**src/rtl/pia_config_loader_pkg.sv**
```systemverilog
// rtl/pia_config_loader_pkg.sv - shared state encodings and widths for the PIA configuration loader
// Purpose: FSM state type, checksum width and default per-LAB routing width,
// shared by the loader top level and the lab_router that consumes its bus.
package pia_config_loader_pkg;

  typedef enum logic [1:0] {
    IDLE   = 2'd0,
    SHIFT  = 2'd1,
    CHECK  = 2'd2,
    COMMIT = 2'd3
  } state_t;

  localparam int CHECKSUM_WIDTH            = 8;
  localparam int DEFAULT_ROUTING_BIT_COUNT = 144;

endpackage

```
**src/rtl/config_checksum.sv**
```systemverilog
// rtl/config_checksum.sv - serial bytewise XOR checksum accumulator
// Purpose: folds each accepted serial bit into acc[position]; after a payload
// and its checksum byte have been folded in, acc is zero for an intact frame.
// Ports:
//   clock, reset       - clock and synchronous active-high reset
//   clear              - zero the accumulator (wins over bit_valid)
//   bit_in, bit_valid  - serial bit and its qualifier
//   position[2:0]      - accumulator bit the incoming bit is XORed into
//   acc[7:0]           - running accumulator
module config_checksum
  import pia_config_loader_pkg::*;
(
  input  logic                      clock,
  input  logic                      reset,
  input  logic                      clear,
  input  logic                      bit_in,
  input  logic                      bit_valid,
  input  logic [2:0]                position,
  output logic [CHECKSUM_WIDTH-1:0] acc
);

  always_ff @(posedge clock) begin
    if (reset || clear) begin
      acc <= '0;
    end else if (bit_valid) begin
      acc[position] <= acc[position] ^ bit_in;
    end
  end

endmodule

```
**src/rtl/pia_config_loader.sv**
```systemverilog
// rtl/pia_config_loader.sv - framed, checksummed serial loader for the PIA-to-LAB routing bus
// Purpose: shifts N payload bits (LSB first) into a shadow register followed
// by an 8-bit bytewise-XOR checksum; an intact frame is committed to the active
// configuration bus, a corrupt or aborted one leaves it untouched.
// Ports:
//   clock, reset             - clock and synchronous active-high reset
//   frame_start              - pulse that starts (or restarts) a frame
//   bit_in, bit_valid        - serial data and qualifier, consumed in SHIFT
//   configuration            - active routing bus, LAB k owns [k*bits +: bits]
//   busy                     - frame in progress (SHIFT, CHECK or COMMIT)
//   commit_pulse             - high for the single cycle the bus is updated
//   loaded                   - a frame has committed since reset
//   checksum_error           - sticky failed-frame flag, cleared by frame_start
module pia_config_loader
  import pia_config_loader_pkg::*;
#(
  parameter int num_labs                     = 2,
  parameter int pia_to_lab_routing_bit_count = DEFAULT_ROUTING_BIT_COUNT
) (
  input  logic                                             clock,
  input  logic                                             reset,
  input  logic                                             frame_start,
  input  logic                                             bit_in,
  input  logic                                             bit_valid,
  output logic [num_labs*pia_to_lab_routing_bit_count-1:0] configuration,
  output logic                                             busy,
  output logic                                             commit_pulse,
  output logic                                             loaded,
  output logic                                             checksum_error
);

  localparam int N  = num_labs * pia_to_lab_routing_bit_count;
  localparam int CW = $clog2(N + CHECKSUM_WIDTH);

  state_t                      state, next_state;
  logic [CW-1:0]               counter;
  logic [N-1:0]                shadow;
  logic [CHECKSUM_WIDTH-1:0]   acc;

  // frame_start only acts in IDLE/SHIFT; in CHECK/COMMIT the frame runs out.
  logic start, accept, in_payload, last_bit, checksum_ok;
  assign start       = frame_start && (state == IDLE || state == SHIFT);
  assign accept      = (state == SHIFT) && bit_valid && !frame_start;
  assign in_payload  = counter < CW'(N);
  assign last_bit    = counter == CW'(N + CHECKSUM_WIDTH - 1);
  assign checksum_ok = (acc == '0);

  // N is a multiple of 8, so counter mod 8 equals both the payload byte lane
  // and (counter - N) for the checksum byte.
  config_checksum u_checksum (
    .clock    (clock),
    .reset    (reset),
    .clear    (start),
    .bit_in   (bit_in),
    .bit_valid(accept),
    .position (counter[2:0]),
    .acc      (acc)
  );

  always_comb begin
    next_state = state;
    unique case (state)
      IDLE:    if (start) next_state = SHIFT;
      SHIFT: begin
        if (start) next_state = SHIFT;
        else if (accept && last_bit) next_state = CHECK;
      end
      CHECK:   next_state = checksum_ok ? COMMIT : IDLE;
      COMMIT:  next_state = IDLE;
      default: next_state = IDLE;
    endcase
  end

  always_ff @(posedge clock) begin
    if (reset) begin
      state          <= IDLE;
      counter        <= '0;
      configuration  <= '0;
      commit_pulse   <= 1'b0;
      loaded         <= 1'b0;
      checksum_error <= 1'b0;
    end else begin
      state <= next_state;
      if (start) begin
        counter        <= '0;
        checksum_error <= 1'b0;
      end else if (accept) begin
        counter <= counter + 1'b1;
      end
      if (state == CHECK && !checksum_ok) checksum_error <= 1'b1;
      // Commit outputs are registered on entry to COMMIT so they are valid
      // for exactly the COMMIT cycle.
      commit_pulse <= (state == CHECK) && checksum_ok;
      if (state == CHECK && checksum_ok) begin
        configuration <= shadow;
        loaded        <= 1'b1;
      end
    end
  end

  // Shadow is deliberately not reset: only a checked frame reaches the bus.
  always_ff @(posedge clock) begin
    if (accept && in_payload) shadow[counter] <= bit_in;
  end

  assign busy = (state != IDLE);

endmodule
```
**config.mk**
```make
export PLATFORM = ihp-sg13g2
export DESIGN_NAME = pia_config_loader
export DESIGN_NICKNAME = d
export VERILOG_FILES = /design/src/rtl/pia_config_loader_pkg.sv /design/src/rtl/config_checksum.sv /design/src/rtl/pia_config_loader.sv
export SDC_FILE = /design/constraint.sdc
export NUM_CORES = 1
export LEC_CHECK = 0
export BUFFER_PORTS_ARGS = -buffer_cell sg13g2_buf_4
export CAP_MARGIN = 25
export CORE_MARGIN = 17
export CORE_UTILIZATION = 53
export CTS_CLUSTER_SIZE = 5
export DETAILED_ROUTE_END_ITERATION = 16
export HOLD_SLACK_MARGIN = 0.02
export PLACE_DENSITY = 0.76
export SYNTH_ARGS = -nofsm -noshare
export SYNTH_HDL_FRONTEND = slang
export SYNTH_SLANG_ARGS = --single-unit
```
**constraint.sdc**
```tcl
create_clock -name clock -period 1.2 [get_ports clock]
set_input_delay 0.24 -clock clock [delete_from_list [all_inputs] [get_ports clock]]
set_output_delay 0.24 -clock clock [all_outputs]
set_load 0.02 [all_outputs]
```
# Word level (Yosys, flattened, before mapping)

Index checks and enable logic that the tools add are counted.
Widths: inputs -> output; s select.

Register bits: 598
Bits in latches: 0
Bits in writable memories: 0
Memory bits (read-only): 0
Bits of input ports: 5
Output and inout port bits: 292
Word-level logic and storage cells: 55
Memories: 0

Add/subtract/negate cells: 1
Multiply operators: 0
Div/mod/pow operators: 0
Order comparisons: 5
Equality and inequality tests: 6
Shifts and indexed selects: 0
Mux-type cells: 15
Bitwise operators: 1
Reductions and logical operators: 19

Operators with widths:

| kind                | number |
|---|---|
| $bwmux 288          | 1 |
| $lt 9x10->1 const B | 1 |
| $add 9x1->9 const B | 1 |
| $demux 1 s9         | 1 |
| $eq 9x9->1 const B  | 1 |
| $ge 9x1->1 const B  | 1 |
| $logic_and 1x1->1   | 9 |
| $lt 9x9->1 const B  | 1 |
| $bwmux 8            | 1 |
| $logic_not 8->1     | 1 |
| $mux 2              | 4 |
| $pmux 2 s4          | 1 |
| $mux 1              | 5 |
| $eq 2x2->1 const B  | 2 |
| $lt 3x4->1 const B  | 1 |
| $reduce_bool 2->1   | 2 |
| $bmux 1 s3          | 1 |
| $demux 1 s3         | 1 |
| $ge 3x1->1 const B  | 1 |
| $ne 3x1->1 const B  | 1 |
| $eq 2x1->1 const B  | 1 |
| $logic_not 1->1     | 2 |
| $logic_not 2->1     | 1 |
| $logic_or 1x1->1    | 2 |
| 4 further kinds     | 4 |

# Logic depth before layout (Yosys ltp)

Gate-level depths: netlist (run 1).

Depth after elaboration: 7
Mapped depth: 10
Mapped depth without buffers: 5

# Hierarchy

A second synthesis (run 1) with hierarchy kept.

Cell total of the unflattened synthesis: 2489
Area total of the unflattened synthesis: 48921.6 um^2

Modules (own cells, without submodules):

| module            | instances | cells each | area an instance (um^2) | sequential area each (um^2) |
|---|---|---|---|---|
| pia_config_loader | 1         | 2438       | 48088.8                 | 28903.4 |
| config_checksum   | 1         | 51         | 832.8                   | 391.9 |

# Worst setup path after synthesis (run 1)

OpenSTA, ideal clock, no wires.

Kind: in2reg
Start: input port frame_start
End: register shadow[15]
Library setup time: 118 ps
Arrival: 1089 ps
Required time: 1082 ps
Slack: -7 ps
Cell stages on the path: 9
Buffers on the path: 4
Cells stage by stage: buf_8 -> nand3b_1 -> or3_1 -> buf_8 -> nor2_2 -> buf_8 -> buf_16 -> nand2_2 -> mux2_1

Word-level cells in the longest chain between the ends: 3

RTL lines:

| item                            | RTL line                 | RTL |
|---|---|---|
| from (decl)                     | pia_config_loader.sv:22  | `input logic frame_start,` |
| $logic_not 1->1                 | pia_config_loader.sv:43  | `assign accept = (state == SHIFT) && bit_valid && !frame_start;` |
| $logic_and 1x1->1               | pia_config_loader.sv:43  |  |
| $logic_and 1x1->1               | pia_config_loader.sv:103 | `if (accept && in_payload) shadow[counter] <= bit_in;` |
| to (signal, indexed assignment) | pia_config_loader.sv:103 |  |
| to (decl)                       | pia_config_loader.sv:37  | `logic [N-1:0] shadow;` |

Every way passes these cells.
A chain may end at the register's enable or synchronous reset.

# Worst setup path in the final report (run 1)

Start: register state[0]
End: register shadow[135]

Word-level cells in the longest chain between the ends: 4

RTL lines:

| item                           | RTL line                 | RTL |
|---|---|---|
| from (decl)                    | pia_config_loader.sv:35  | `state_t state, next_state;` |
| from (signal assigned)         | pia_config_loader.sv:83  | `state <= next_state;` |
| $eq 2x1->1                     | pia_config_loader.sv:43  |  |
| $logic_and 1x1->1 (2 in a row) | pia_config_loader.sv:43  |  |
| $logic_and 1x1->1              | pia_config_loader.sv:103 |  |

Every way passes these cells.

==> metrics, run 1 <==
status=finished, violations left; failing checks=fanout limit, setup timing; ant diodes=0; Sequential Power Share=0.470; switching share of power=0.155; fillcell total=2619; Metal2 Routed Length=73800 um; CTS Hold Bufs=0; Starting Density=0.541; Final Max Tran Viols=0; Largest delay share family, worst path=simple AND/OR/NAND/NOR gates; crit start category=register; max-fanout violation count=1; I/O pin cnt=297; critical path type=register to register; CP max-delay cell=mux2_1; die area=114000 um^2; Relative slew margins=0.882; Leak=1.90 uW; Final Cell Area=74400 um^2; Residual DRC=0; non-filler cells, final=3820; HPWL after DPL=81300 um; commonest non-fill, non-tap cells in the layout=598 x tiehi, 585 x dfrbpq_1, 383 x nand2_2; site row count=79; Pint=48600 uW; crit end category=register; Clk Latency, worst-skew pair=0.40 ns; Die Ht=338 um; Period minus WS final=1.37 ns; sequential share of the synthesized area=0.598; clock buffer depth=4; DRT iter0 DRCs=1712; Worst Skew=0.0127 ns; post-synth cell types=35; Metal3 WL post-DR=49900 um; PD cells=774 nW/um^2; antenna violations before repair=0; Mapped Area=49000 um^2; buffers added on ports=296; Fin. Hold Viols=0; Placed Area=59500 um^2; Cells after DPL=3566; first-pass GRT wire length=171000 um; Hold Path Class=primary input to register; vias per cell=6.05; RD Place Congestion=0.509; Tcrit/Tclk final=1.14; f_max=731 MHz; Initial DRT Pass Iterations=5; TritonCTS Sinks=598; Clock transition at path regs=0.02 ns; CTS HTree Levels=5; via count=23100; Largest stage delay, worst path=0.22 ns; post-route ant nets=0; worst setup margin=-0.168 ns; Worst R2R Setup Slack=-0.17 ns; synth top area cells=dfrbpq_1 60%, mux2_1 11%, nand2_1 9.7%; ys flop type=dfrbpq_1; Worst EP required=1.47 ns; layout net count=3818; RSZ-0062 raised after global routing=true; share of cells above drive strength 1=0.388; largest net degree at the start of global routing=17; commonest non-fill, non-tap cell in the layout=tiehi; All-Layer GR Usage=0.130; synth warn=1; Yosys reg bits=598; Cells after Synth=2468; WP buf/inv=3; wire length on Metal4=9140 um; Area growth, synth to finish=51.9%; grt ovf=0; Post-Route WL=133000 um; Finish-stage setup viols=485; Logic pwr share=0.014; Num CTS Buffers=169; clock power share=0.516; DIE WIDTH=338 um; Root Buffer=buf_16; slew at the pin closest to its max-slew limit=0.297 ns; critical path, cell by cell=nand3b_1 > buf_2 > or3_1 > buf_8 > buf_1 > nor3_1 > mux2_1; top cell type's share of synthesized area=0.598; Avg Cell Area, Syn=19.9 um^2; Core ar.=90600 um^2; CP arrival=1.64 ns; vias in the first global route=22200; Peak VDD IR=22.3 mV; max-cap violations=0; CTS tree=done; critical path peak fanout=6; cell taking the most area after synthesis=dfrbpq_1; routed len/inst=34.8 um; Psw=8950 uW; tap cells=0
-- registers in the layout, summed over array words and instances (netlist names) --
signal and flops:
checksum_error 1, shadow 288, configuration 288, counter 9, loaded 1, state 2, u_checksum.acc 8, commit_pulse 1
-- routing by layer --
metal / GRT usage / part of all wire / up-vias
Metal3: 0.187 / 0.38 / 1095
Metal4: 0.00862 / 0.069 / 13
Metal2: 0.339 / 0.55 / 11200
Metal5: 0 / 0.00078 / -
Metal1: - / - / 10800
-- power by group through the flow --
stage	registers [uW]	clock network (uW)	logic, uW
2_1_floorplan	27200	0	421
3_3_place_gp	27200	0	607
3_5_place_dp	27200	0	620
4_1_cts	27100	29400	649
5_1_grt	27100	30600	863
6_report	27100	29700	796
-- worst paths after layout --
path / start / to / cells past startpoint
worst max-delay path: state[0] / shadow[135] / 7
worst min-delay path: frame_start / state[0] / 4
worst max register to register: state[0] / shadow[135] / 7
worst min register to register: shadow[28] / configuration[28] / 2
-- synth_stat cells (2+ instances only) --
cell	count
nor3_1	53
nand2b_1	14
nand4_1	7
buf_2	65
nor2b_2	8
o21ai_1	7
buf_16	7
nand2_2	74
and4_1	4
a21o_1	2
buf_1	73
or3_1	3
buf_4	59
mux2_1	289
nor2b_1	8
inv_1	8
nor2_1	36
and3_1	3
dfrbpq_1	598
nor4_2	2
or2_1	4
nand3_1	112
a21oi_1	297
nor2_2	18
and2_1	6
xnor2_1	6
xor2_1	3
nand2_1	652
nand3b_1	5
buf_8	40
-- timing repair --
action / 4_1_cts / 5_1_grt
endpoints found under the setup margin: 524 / 588
resized for setup: 426 / 494
setup buffers: 29 / 49
gates cloned: 0 / 0
pin swaps: 41 / 120
-- through the flow --
step	setup TNS, ns	hold slack [ns]	setup slack (ns)	power (uW)	utilization
2_1_floorplan	0	0.273	0.00371	27700	-
3_3_place_gp	-46.24	0.282	-0.279	27900	0.656
3_5_place_dp	-58.37	0.289	-0.301	27900	0.657
4_1_cts	-8.77	0.115	-0.0781	57100	0.777
5_1_grt	-46.46	0.129	-0.238	58500	0.821
6_report	-26.74	0.168	-0.168	57600	0.821
-- logic make-up after synthesis --
logic type | count (synthesis) | synth area share
and+or+nand+nor | 1011 | 0.168
DFF | 598 | 0.598
AOI/OAI and AO/OA | 308 | 0.0573
muxes | 289 | 0.107
buffers and inverters | 252 | 0.0670
xor gates and xnor gates | 9 | 0.00267
other | 1 | 0.000148
-- area by class of cell --
class	instances	area [um^2]	area share
sequential	598	29300	0.394
multi-input combinational	1617	18900	0.254
timing repair buffer	821	13800	0.185
clock buffer	177	8030	0.108
tie	598	4340	0.0583
inverter	8	54.4	0.000731
clock inverter	1	7.26	0.0000975
-- worst min-delay path, delay by kind of cell --
family | cells | cell delay, ns
AO/OA/AOI/OAI | 1 | 0.07
buffers and inverters | 3 | 0.21
No activity file was read; power rests on OpenSTA's default activity.
==> run 2, diff against run 1 <==
--- a/config.mk
+++ b/config.mk
@@ -5,14 +5,17 @@
 export SDC_FILE = /design/constraint.sdc
 export NUM_CORES = 1
 export LEC_CHECK = 0
+export ABC_AREA = 1
 export BUFFER_PORTS_ARGS = -buffer_cell sg13g2_buf_4
 export CAP_MARGIN = 25
 export CORE_MARGIN = 17
-export CORE_UTILIZATION = 53
+export CORE_UTILIZATION = 52
 export CTS_CLUSTER_SIZE = 5
 export DETAILED_ROUTE_END_ITERATION = 16
 export HOLD_SLACK_MARGIN = 0.02
-export PLACE_DENSITY = 0.76
+export MAX_ROUTING_LAYER = Metal4
+export PLACE_DENSITY = 0.74
+export SKIP_CTS_REPAIR_TIMING = 1
 export SYNTH_ARGS = -nofsm -noshare
 export SYNTH_HDL_FRONTEND = slang
 export SYNTH_SLANG_ARGS = --single-unit
==> metrics, run 2 <==
Hold Path Class=primary input to register; RD Place Congestion=0.644 (+27%); Period minus WS final=1.49 ns (+0.121 ns); largest registers=configuration (288), shadow (288), counter (9); critical path, cell by cell=nor2_1 > a21oi_1 > nor2_2 > inv_4 > nor2b_2 > buf_2 > buf_8 > buf_16 > nand3_1 > o21ai_1; cell taking the most area after synthesis=dfrbpq_1; DRT iter0 DRCs=1820 (+6.3%); vias per cell=5.92 (-2.2%); commonest non-fill, non-tap cell in the layout=tiehi; Multi-input gate area=14600 um^2 (-23%); WP buf/inv=4 (+1); sequential share of the synthesized area=0.608 (+0.0103); f_max=671 MHz (-8.2%); first-pass GRT wire length=168000 um (-2.2%); ys flop type=dfrbpq_1; grt ovf=0 (unchanged); Clock transition at path regs=0.02 ns (about the same); worst reg2reg endpoint=shadow[90]; Final Power=59400 uW (+3.2%); Core ar.=91900 um^2 (+1.4%); failing checks=fanout limit, setup timing; Cells after Synth=2764 (+12%); HPWL after DPL=81900 um (+0.70%); hold_sp=bit_in; most instantiated cells after synthesis=598 x dfrbpq_1, 571 x o21ai_1, 361 x nand2_1; fillcell total=2995 (+14%); Num CTS Buffers=169 (unchanged); most frequent cell after synthesis=dfrbpq_1; critical path peak fanout=7 (+1); Reg area=29300 um^2 (about the same); CP arrival=1.72 ns (+0.08 ns); Reg2Reg Launch Point=counter[7]; routed len/inst=30.1 um (-14%); Root Buffer=buf_16; ant diodes=0 (unchanged); worst setup margin=-0.290 ns (-0.121 ns); crit end category=register; Logic pwr share=0.038 (+0.024); Tcrit/Tclk final=1.24 (+0.101); max-fanout violation count=1 (unchanged); antenna violations before repair=0 (unchanged); Leak=2.02 uW (+6.5%); Relative slew margins=0.907 (+0.0256); Fin. Hold Viols=0 (unchanged); post-synth cell types=27 (-23%); DIE WIDTH=338 um (about the same); Residual DRC=0 (unchanged); status=finished, violations left; Largest stage delay, worst path=0.23 ns (about the same); buffers added on ports=296 (unchanged); post-synthesis mux area share=0 (-0.107); CTS tree=done; max-cap violations=0 (unchanged); synth warn=1 (unchanged); via count=24600 (+6.6%); CP max-delay cell=dfrbpq_1; Final Max Tran Viols=0 (unchanged); Largest delay share family, worst path=simple AND/OR/NAND/NOR gates; clock power share=0.498 (-0.018); RSZ-0062 raised after global routing=true; largest net degree at the start of global routing=17 (unchanged); Yosys reg bits=598 (unchanged); tap cells=0 (unchanged); Register-to-Register Path Depth=10 (+3); TritonCTS Sinks=598 (unchanged); All-Layer GR Usage=0.172 (+0.0419); Worst R2R Setup Slack=-0.29 ns (-0.12 ns); Worst EP required=1.43 ns (-0.04 ns); die area=114000 um^2 (+0.18%); clock buffer depth=4 (unchanged); Mapped Area=48200 um^2 (-1.7%); hold path depth=3 (-1); critical path type=register to register; Pint=49800 uW (+2.4%); crit start category=register; pre-CTS setup slack=-0.367 ns (-0.0663 ns); Starting Density=0.524 (-0.0166); share of cells above drive strength 1=0.260 (-0.128); top cell type's share of synthesized area=0.608 (+0.0103); slew at the pin closest to its max-slew limit=0.233 ns (-0.0641 ns); synth top area cells=dfrbpq_1 61%, o21ai_1 11%, a21oi_1 6.1%; I/O pin cnt=297 (unchanged); Clk Latency, worst-skew pair=0.42 ns (+0.02 ns); PD cells=814 nW/um^2 (+5.2%); CP Depth=10 (+3); site row count=80 (+1.3%); Post-Route WL=125000 um (-5.8%); Psw=9590 uW (+7.1%); CTS HTree Levels=5 (unchanged); Die Ht=338 um (about the same); main combinational cell family by area after synthesis=compound AO/OA/AOI/OAI gates; Hold EP=shadow[176]; Sequential Power Share=0.464 (-0.006); Peak VDD IR=32.8 mV (+47%); Finish-stage setup viols=561 (+16%); post-route ant nets=0 (unchanged); switching share of power=0.161 (+0.00590); post-synthesis compound-gate area fraction=0.169 (+0.112); Worst Skew=0.0491 ns (+0.0364 ns); XOR/XNOR Fraction of Synth Area=0 (-0.00267); Initial DRT Pass Iterations=5 (unchanged); simple-gate share of the synthesized area=0.120 (-0.0481); vias in the first global route=23300 (+4.8%); Area growth, synth to finish=51.5%; Avg Cell Area, Syn=17.4 um^2 (-12%); layout net count=4161 (+9.0%); commonest non-fill, non-tap cells in the layout=598 x tiehi, 591 x dfrbpq_1, 571 x o21ai_1
-- run 2: cell type report --
class                           count  share of cell area
Sequential cell                   598               0.402
Timing Repair Buffer              860               0.203
Multi-Input combinational cell   1596               0.200
Clock buffer                      177               0.110
Tie cell                          598              0.0595
Inverter                          333              0.0254
Clock inverter                      1           0.0000994
-- run 2: worst max path at each step --
stage                      start           endpoint  slack, ns
3_3_place_gp         frame_start         shadow[74]      -0.25
2_1_floorplan        frame_start        shadow[154]       0.02
5_1_grt               counter[7]         shadow[90]      -0.48
6_report              counter[7]         shadow[90]      -0.29
4_1_cts        u_checksum.acc[3]  configuration[10]      -0.40
3_5_place_dp   u_checksum.acc[3]  configuration[10]      -0.37
-- run 2: per-layer routing --
metal / wire length (um) / track usage / vias to the layer above
Metal3: 49200 / 0.188 / 1108
Metal5: 0 / - / -
Metal4: 7420 / 0.00448 / 0
Metal1: - / - / 11800
Metal2: 68700 / 0.319 / 11700
-- run 2: power by group through the flow --
stage | clock (uW) | sequential, uW | combinational (uW)
after floorplan | 0 | 27900 | 784
after global placement | 0 | 27800 | 1650
after detailed placement | 0 | 27800 | 1690
after CTS | 29400 | 27600 | 1720
after global routing | 30500 | 27600 | 2420
final | 29600 | 27600 | 2250
-- run 2: worst register-to-register path, delay by kind of cell (launching register included) --
kind            cells  stage delay [ns]
compound gates      2             0.29
buf+inv             4             0.33
flops               1             0.23
simple gates        4             0.45
-- run 2: logic make-up after synthesis --
family / count (synthesis)
AO/OA/AOI/OAI: 898
AND/OR/NAND/NOR: 698
other: 1
buffers and inverters: 569
flip-flops: 598
-- run 2: stage by stage --
step | utilization | hold slack (ns) | instance area [um^2] | cells | setup TNS [ns]
floorplan | - | 0.263 | 52500 | 3361 | 0
global placement | 0.645 | 0.279 | 59200 | 3894 | -69.70
detailed placement | 0.645 | 0.280 | 59300 | 3897 | -88.65
CTS | 0.732 | -0.0514 | 67300 | 4075 | -60.20
global route | 0.794 | -0.118 | 73000 | 4163 | -139.81
finish | 0.794 | 0.0369 | 73000 | 4163 | -63.24
==> run 3, diff against run 2 <==
--- a/config.mk
+++ b/config.mk
@@ -14,7 +14,7 @@
 export DETAILED_ROUTE_END_ITERATION = 16
 export HOLD_SLACK_MARGIN = 0.02
 export MAX_ROUTING_LAYER = Metal4
-export PLACE_DENSITY = 0.74
+export PLACE_DENSITY = 0.76
 export SKIP_CTS_REPAIR_TIMING = 1
 export SYNTH_ARGS = -nofsm -noshare
 export SYNTH_HDL_FRONTEND = slang
==> metrics, run 3 (synthesis results as in run 2) <==
status=finished, violations left; failing checks=fanout limit, setup timing; commonest non-fill, non-tap cell in the layout=tiehi; Final Max Tran Viols=0 (unchanged); DIE WIDTH=338 um (unchanged); Worst EP required=1.47 ns (+0.04 ns); grt ovf=0 (unchanged); max-fanout violation count=1 (unchanged); largest registers=configuration (288), shadow (288), counter (9); Logic pwr share=0.037 (about the same); Multi-input gate area=14300 um^2 (-1.9%); Area growth, synth to finish=49.5%; share of cells above drive strength 1=0.233 (-0.0274); Finish-stage setup viols=566 (+0.89%); Hold Path Class=primary input to register; buffers added on ports=296 (unchanged); Residual DRC=0 (unchanged); CTS HTree Levels=5 (unchanged); layout net count=4153 (-0.19%); Clk Latency, worst-skew pair=0.40 ns (-0.02 ns); fillcell total=3252 (+8.6%); PD cells=825 nW/um^2 (+1.4%); tap cells=0 (unchanged); TritonCTS Sinks=598 (unchanged); Die Ht=338 um (unchanged); I/O pin cnt=297 (unchanged); die area=114000 um^2 (unchanged); Sequential Power Share=0.464 (about the same); CTS tree=done; DRT iter0 DRCs=1882 (+3.4%); vias in the first global route=22700 (-2.6%); RSZ-0062 raised after global routing=true; Post-Route WL=126000 um (+0.55%); clock buffer depth=4 (unchanged); pre-CTS setup slack=-0.305 ns (+0.0617 ns); Final Power=59400 uW (about the same); critical path type=register to register; Pint=49800 uW (about the same); f_max=671 MHz (about the same); non-filler cells, final=4155 (-0.19%); Reg area=29300 um^2 (about the same); HPWL after DPL=78600 um (-4.1%); All-Layer GR Usage=0.169 (-0.00301); vias per cell=5.86 (-1.0%); critical path, cell by cell=inv_1 > nand4_1 > nor2b_1 > nand2_2 > buf_8 > buf_16 > buf_8 > buf_8 > buf_16 > o21ai_1 > a21oi_2; Starting Density=0.524 (unchanged); CP arrival=1.76 ns (+0.04 ns); site row count=80 (unchanged); worst setup margin=-0.291 ns (-0.00132 ns); Core ar.=91900 um^2 (unchanged); CP max-delay cell=dfrbpq_1; fin util=0.784 (-0.0105); RD Place Congestion=0.639 (-0.70%); critical path peak fanout=8 (+1); Worst Skew=0.0217 ns (-0.0274 ns); first-pass GRT wire length=164000 um (-2.4%); clock power share=0.499 (about the same); Fin. Hold Viols=0 (unchanged); slew at the pin closest to its max-slew limit=0.234 ns (+0.00158 ns); Tcrit/Tclk final=1.24 (about the same); Root Buffer=buf_16; Leak=2.01 uW (-0.33%); Num CTS Buffers=169 (unchanged); crit end category=register; via count=24400 (-1.2%); largest net degree at the start of global routing=17 (unchanged); CP dominant cell by count=buf_8; Worst R2R Setup Slack=-0.29 ns (about the same); max-cap violations=0 (unchanged); Clock transition at path regs=0.02 ns (about the same); commonest non-fill, non-tap cells in the layout=598 x tiehi, 594 x dfrbpq_1, 571 x o21ai_1; Cells after DPL=3910 (+0.33%); antenna violations before repair=0 (unchanged); crit start category=register; Peak VDD IR=29.5 mV (-10%); ant diodes=0 (unchanged); post-route ant nets=0 (unchanged); Psw=9640 uW (+0.57%); Largest stage delay, worst path=0.19 ns (-0.04 ns); Period minus WS final=1.49 ns (+0.00132 ns); routed len/inst=30.3 um (+0.74%); Initial DRT Pass Iterations=5 (unchanged); Relative slew margins=0.907 (about the same); switching share of power=0.162 (+0.000901)
[run 3: changes by cell type in the layout (fill, tap and decap cells not counted), moves of 9 or more]
cell     change
nand2_2     -54
a21oi_2     -11
buf_1       +33
buf_8       -16
buf_16       -9
buf_2       -19
a21oi_1     +11
nand2_1     +54
[run 3: cell type report]
type | instances | area share
clock buffers | 177 | 0.111
multi-input cells | 1596 | 0.199
repair buffers | 852 | 0.196
clock inverters | 1 | 0.000101
inverters | 333 | 0.0257
flip-flops and latches | 598 | 0.407
tie cells | 598 | 0.0603
[run 3: through the flow]
step                      area, um^2  TNS [ns]  hold WS [ns]
after global placement         59500    -42.56         0.278
final                          72000    -68.84         0.200
after CTS                      67600    -45.63       -0.0407
after detailed placement       59500    -55.87         0.280
after floorplan                52500         0         0.263
after global routing           72000   -107.15         0.158
[run 3: power groups by stage]
stage / registers [uW] / clock network (uW) / logic, uW
final: 27600 / 29600 / 2200
after global placement: 27700 / 0 / 1680
after detailed placement: 27800 / 0 / 1710
after global routing: 27600 / 30400 / 2370
after floorplan: 27900 / 0 / 784
after CTS: 27600 / 29400 / 1750
[run 3: final timing paths]
path | startpoint | endpoint | cells past startpoint
setup / recovery | u_checksum.acc[2] | configuration[1] | 11
hold / removal | frame_start | checksum_error | 4
setup reg to reg | u_checksum.acc[2] | configuration[1] | 11
hold reg to reg | configuration[136] | configuration[136] | 2
[run 3: per-layer routing]
layer | vias up | share of wire | track usage | wire length, um
Metal5 | - | 0 | - | 0
Metal2 | 11400 | 0.55 | 0.314 | 68900
Metal3 | 1088 | 0.39 | 0.184 | 48800
Metal1 | 11800 | - | - | -
Metal4 | 0 | 0.065 | 0.00466 | 8200
[run 3: worst max-delay path, delay by kind of cell (launching register included)]
kind	cells	cell delay, ns
and+or+nand+nor	3	0.44
buffers and inverters	6	0.50
DFF	1	0.19
AOI/OAI and AO/OA	2	0.24
